--- src/rtl/playback_pkg.sv ---
// Shared definitions for the playback sequencer.
// Holds the FSM state encoding and the default address/sample widths so the
// top level and any companion blocks agree on them.
package playback_pkg;

  localparam int ADDR_W_DEF = 9;
  localparam int DATA_W_DEF = 16;

  typedef enum logic [2:0] {
    ST_IDLE    = 3'd0,
    ST_FETCH   = 3'd1,
    ST_CAPTURE = 3'd2,
    ST_PLAY    = 3'd3,
    ST_LAST    = 3'd4
  } state_t;

endpackage

--- src/rtl/edge_detect_rise.sv ---
// Rising-edge detector: one flop plus an AND gate.
// Ports:
//   clk  - clock
//   rst  - asynchronous active-low reset
//   din  - level input to watch
//   rise - high for the cycle in which din is 1 and was 0 on the previous edge
module edge_detect_rise (
  input  logic clk,
  input  logic rst,
  input  logic din,
  output logic rise
);

  logic din_q;

  always_ff @(posedge clk or negedge rst) begin
    if (!rst) begin
      din_q <= 1'b0;
    end else begin
      din_q <= din;
    end
  end

  assign rise = din & ~din_q;

endmodule

--- src/rtl/playback_sequencer.sv ---
// Sample playback sequencer: walks a sample RAM from address 0 to a latched
// end address, prefetching one sample ahead and handing it to the I2S output
// word on each frame-complete (done) rising edge. Optionally loops.
// Ports:
//   clk, rst          - clock, asynchronous active-low reset
//   start, stop       - level controls; stop has priority over everything
//   loop_en           - wrap to 0 (1) or finish (0) after end_adr, read live
//   end_adr           - last sample address (inclusive), latched on start
//   done              - I2S frame complete; only its rising edge matters
//   mem_data/mem_adr  - sample RAM read port (registered read, 1-cycle latency)
//   spkr_data         - I2S output word
//   busy              - high whenever not idle
//   underrun          - one-cycle pulse when a done edge arrives before the
//                       next sample has been prefetched
module playback_sequencer
  import playback_pkg::*;
#(
  parameter int ADDR_W = ADDR_W_DEF,
  parameter int DATA_W = DATA_W_DEF
) (
  input  logic              clk,
  input  logic              rst,
  input  logic              start,
  input  logic              stop,
  input  logic              loop_en,
  input  logic [ADDR_W-1:0] end_adr,
  input  logic              done,
  input  logic [DATA_W-1:0] mem_data,
  output logic [ADDR_W-1:0] mem_adr,
  output logic [DATA_W-1:0] spkr_data,
  output logic              busy,
  output logic              underrun
);

  state_t            state_reg, state_next;
  logic [ADDR_W-1:0] mem_adr_reg, mem_adr_next;
  logic [ADDR_W-1:0] end_reg, end_next;
  logic [DATA_W-1:0] spkr_reg, spkr_next;
  logic [DATA_W-1:0] sample_reg, sample_next;
  logic              done_edge;

  edge_detect_rise u_done_edge (
    .clk  (clk),
    .rst  (rst),
    .din  (done),
    .rise (done_edge)
  );

  always_ff @(posedge clk or negedge rst) begin
    if (!rst) begin
      state_reg <= ST_IDLE;
    end else begin
      state_reg <= state_next;
    end
  end

  always_ff @(posedge clk or negedge rst) begin
    if (!rst) begin
      mem_adr_reg <= '0;
      end_reg     <= '0;
      spkr_reg    <= '0;
      sample_reg  <= '0;
    end else begin
      mem_adr_reg <= mem_adr_next;
      end_reg     <= end_next;
      spkr_reg    <= spkr_next;
      sample_reg  <= sample_next;
    end
  end

  always_comb begin
    state_next   = state_reg;
    mem_adr_next = mem_adr_reg;
    end_next     = end_reg;
    spkr_next    = spkr_reg;
    sample_next  = sample_reg;
    underrun     = 1'b0;

    if (stop) begin
      state_next   = ST_IDLE;
      mem_adr_next = '0;
      spkr_next    = '0;
    end else begin
      case (state_reg)
        ST_IDLE: begin
          if (start) begin
            end_next     = end_adr;
            mem_adr_next = '0;
            state_next   = ST_FETCH;
          end
        end
        // RAM read is in flight; a frame ending now has nothing new to play.
        ST_FETCH: begin
          underrun   = done_edge;
          state_next = ST_CAPTURE;
        end
        ST_CAPTURE: begin
          underrun    = done_edge;
          sample_next = mem_data;
          state_next  = ST_PLAY;
        end
        ST_PLAY: begin
          if (done_edge) begin
            spkr_next = sample_reg;
            if (mem_adr_reg < end_reg) begin
              mem_adr_next = mem_adr_reg + ADDR_W'(1);
              state_next   = ST_FETCH;
            end else if (loop_en) begin
              mem_adr_next = '0;
              state_next   = ST_FETCH;
            end else begin
              state_next = ST_LAST;
            end
          end
        end
        // Final sample is on the output; the next frame edge silences it.
        ST_LAST: begin
          if (done_edge) begin
            spkr_next    = '0;
            mem_adr_next = '0;
            state_next   = ST_IDLE;
          end
        end
        default: begin
          state_next = ST_IDLE;
        end
      endcase
    end
  end

  assign mem_adr   = mem_adr_reg;
  assign spkr_data = spkr_reg;
  assign busy      = (state_reg != ST_IDLE);

endmodule

--- config.mk ---
export PLATFORM = asap7
export DESIGN_NAME = playback_sequencer
export DESIGN_NICKNAME = d
export VERILOG_FILES = /design/src/rtl/playback_pkg.sv /design/src/rtl/edge_detect_rise.sv /design/src/rtl/playback_sequencer.sv
export SDC_FILE = /design/constraint.sdc
export NUM_CORES = 1
export LEC_CHECK = 0
export ABC_AREA = 0
export BUFFER_PORTS_ARGS = -buffer_cell BUFx3_ASAP7_75t_R
export CAP_MARGIN = 20
export CORE_MARGIN = 1.2
export CORE_UTILIZATION = 55
export CORNER = TC
export DETAILED_ROUTE_END_ITERATION = 8
export PLACE_DENSITY = 0.83
export SYNTH_ARGS = -nofsm -noshare
export SYNTH_HDL_FRONTEND = slang
export SYNTH_SLANG_ARGS = --single-unit
--- constraint.sdc ---
# times in ps, capacitances in fF
create_clock -name clk -period 395 [get_ports clk]
set_input_delay 0 -clock clk [delete_from_list [all_inputs] [get_ports clk]]
set_output_delay 0 -clock clk [all_outputs]
set_load 2 [all_outputs]
==> out/qor.yml <==
drt:
  vias: 3388
  firstDrtPassIters: 6
  ant_nets: 0
  wl_m3_um: 488
  initialDrtViolationCount: 118
  drc: 0
  wl_m2_um: 293
  wl_um: 914
  routedWlPerCell_um: 1.68
  vias_per_cell: 6.24
  route.m4.wl_um: 97
global_route:
  grt_usage_pct: 9.35
  grt_overflow_total: 0
  grt_max_degree: 55
  grt_pass1_wl_um: 1500
  grt_pass1_vias: 3219
clock_network:
  cts_root_buf: "BUFx2"
  cts_sinks: 54
  clk_latency_ps: 60
  cts_max_level: 2
  clockBufferDepth: 2
  cts_tree: "built"
  cts_buffers: 5
  clk_pin_slew_ps: 49
  cts_resized: 0
sta:
  skew_ps: 6.75
  hold_viol: 0
  finalSetupViolCount: 0
  max_freq_ghz: 3.10
  period_share_pct: 81.6
  max_slew_margin_pct: 21.7
  worst_pin_slew_ps: 251
  grt_setup_unrepaired: "false"
  min_period_ps: 322
  drv_slew: 0
  setup_tns_ps: 0
power:
  p_clk_share_pct: 10.9
  max-vdd-ir-drop_mv: 3.02
  internal_power_uw: 395
  cellPowerDensity_nw_per_um2: 11000
  p_leak_uw: 0.0404
  seq_power_share_pct: 41.8
  netSwitchingPower_uw: 227
  sw_frac_of_total_pct: 36.4
  combPwrFrac_pct: 47.3
finish:
  multi_input_area_um2: 17.2
  final_cell_area_um2: 56.7
  nets: 512
  synthToLayoutAreaGrowth_pct: 39.3
  fill_cells: 323
  seq_area_um2: 20.5
  n_antenna_cell: 0
  fin_util_pct: 79.3
  layout-drive-gt1-share_pct: 45.7
floorplan:
  num_rows: 31
  dieHeight_um: 11
  design.die.area_um2: 121
  ios: 58
  design.core.area_um2: 71.4
  start_util_pct: 57.0
  die_w_um: 11
min_path:
  hp-class: "in -> async"
worst_setup_path:
  ff2ff_path_depth: 6
  end_kind: "flip-flop"
  reg2reg_from: "end_reg[7]$_DFFE_PN0P_"
  crit_type: "reg -> reg"
  cp_max_fo: 9
  arrival_ps: 370
  startpoint_type: "flip-flop"
  required_ps: 443
  regToRegEndpoint: "mem_adr[4]$_DFFE_PN0P_"
  r2r_slack_ps: 73
synth:
  syn_inst: 276
  synth_area_leaders: "DFFASRHQNx1 (50%), OA21x2 (5.8%), OAI21x1 (5.2%)"
  synth-seq-cells: 54
  yosys.area.top_type: "DFFASRHQNx1"
  avgSynthCellArea_um2: 0.147
  synth_cell_types: 34
  yosysWarnings: 1
  synth_flop_cell: "DFFASRHQNx1"
  synth_seq_area_share_pct: 50.3
  yosysTopAreaCellShare_pct: 50.3
  syn_area_um2: 40.7
  synthArstFlopShare_pct: 100
placed_design:
  port_buffers: 57
  dp_hpwl_um: 561
  placed_area_um2: 48.8
  gp_congestion: 0.587
run:
  drv_cap: 0
status:
  status: "completed"
[final cells by class]
cell class,instances,share of cell area (%)
Tie cell,54,4.17
Clock buffer,5,0.643
Inverter,40,3.22
Sequential cell,54,36.1
Tap cell,62,3.19
Clock inverter,2,0.309
Multi-Input combinational cell,167,30.4
Timing Repair Buffer,159,22.0
[cells in the mapped netlist, types with 2 or more instances]
master       number
DFFASRHQNx1      54
INVx1            35
OA21x2           23
OR3x1            23
NAND2x1          18
OAI21x1          18
NOR2x1           17
AO21x1           15
BUFx2            11
AO32x1            7
AND2x2            5
AND3x1            5
AO221x2           5
INVx2             5
OR2x2             5
OA211x2           4
AND4x1            3
AO221x1           3
AOI21x1           3
AO22x1            2
BUFx3             2
[logic make-up after synthesis]
kind of cell               Yosys count  share of synthesized area, %
DFF                                 54                          50.3
buffers and inverters               54                          7.24
other                                1                         0.108
xor gates and xnor gates             2                         0.824
AOI/OAI and AO/OA                   85                          23.8
and+or+nand+nor                     79                          17.3
adders and majority gates            1                         0.323
[cells in the final DEF (no fill, tap or decap), types with 4 or more instances in the layout]
master and instances:
AO21x1 15, OR3x1 23, AND3x1 5, BUFx2 106, NAND2x1 18, INVx1 35, OR2x2 5, BUFx3 58
INVx2 5, OA211x2 4, AND2x2 5, AO32x1 7, TIEHIx1 54, AO221x2 5, OAI21x1 18, OA21x2 23
DFFASRHQNx1 54, NOR2x1 17
[power by group through the flow]
stage	logic (uW)	registers, uW	clock network, uW
final	294	260	67.9
after floorplan	200	253	0
after global routing	308	264	73.0
after global placement	232	263	0
after CTS	286	259	68.9
after detailed placement	235	265	0
[per-stage QoR]
stage / hold WS [ps] / total power (uW) / worst slack [ps] / instances
6_report: 2.33 / 622 / 72.5 / 543
5_1_grt: 0.0677 / 645 / 68.2 / 543
4_1_cts: 0.511 / 614 / 79.9 / 537
3_5_place_dp: 4.95 / 499 / 81.2 / 435
3_3_place_gp: 4.88 / 495 / 91.1 / 435
2_1_floorplan: -21.2 / 453 / 99.9 / 329
[timing repair]
action / in CTS / in global routing
hold buffers: 95 / 6
endpoints found under the hold margin: 83 / 6
setup buffers: 0 / 0
[worst max path at each step]
stage,slack [ps],cells past startpoint,to,from
global placement,91,6,mem_adr[4]$_DFFE_PN0P_,end_reg[7]$_DFFE_PN0P_
CTS,80,6,mem_adr[4]$_DFFE_PN0P_,end_reg[7]$_DFFE_PN0P_
detailed placement,81,6,mem_adr[4]$_DFFE_PN0P_,end_reg[7]$_DFFE_PN0P_
finish,73,6,mem_adr[4]$_DFFE_PN0P_,end_reg[7]$_DFFE_PN0P_
global route,68,6,mem_adr[4]$_DFFE_PN0P_,end_reg[7]$_DFFE_PN0P_
floorplan,100,7,mem_adr[2]$_DFFE_PN0P_,end_reg[7]$_DFFE_PN0P_
[worst max-delay path, stage by stage, from the launching register on]
cell and delay [ps]:
DFFASRHQNx1 85, XOR2x1 35, AO221x1 39, OR3x1 38, OAI21x1 39, AO221x2 48, AO32x1 26
[metal layers]
layer,vias to the layer above,track usage [%],part of all wire (%)
M1,1292,-,-
M2,1800,19.7,32
M3,257,20.3,53
M4,39,2.56,11
M5,0,2.89,3.6
M6,0,0,0
M7,-,0,0
Note: power is estimated with default switching activity, not from simulation.
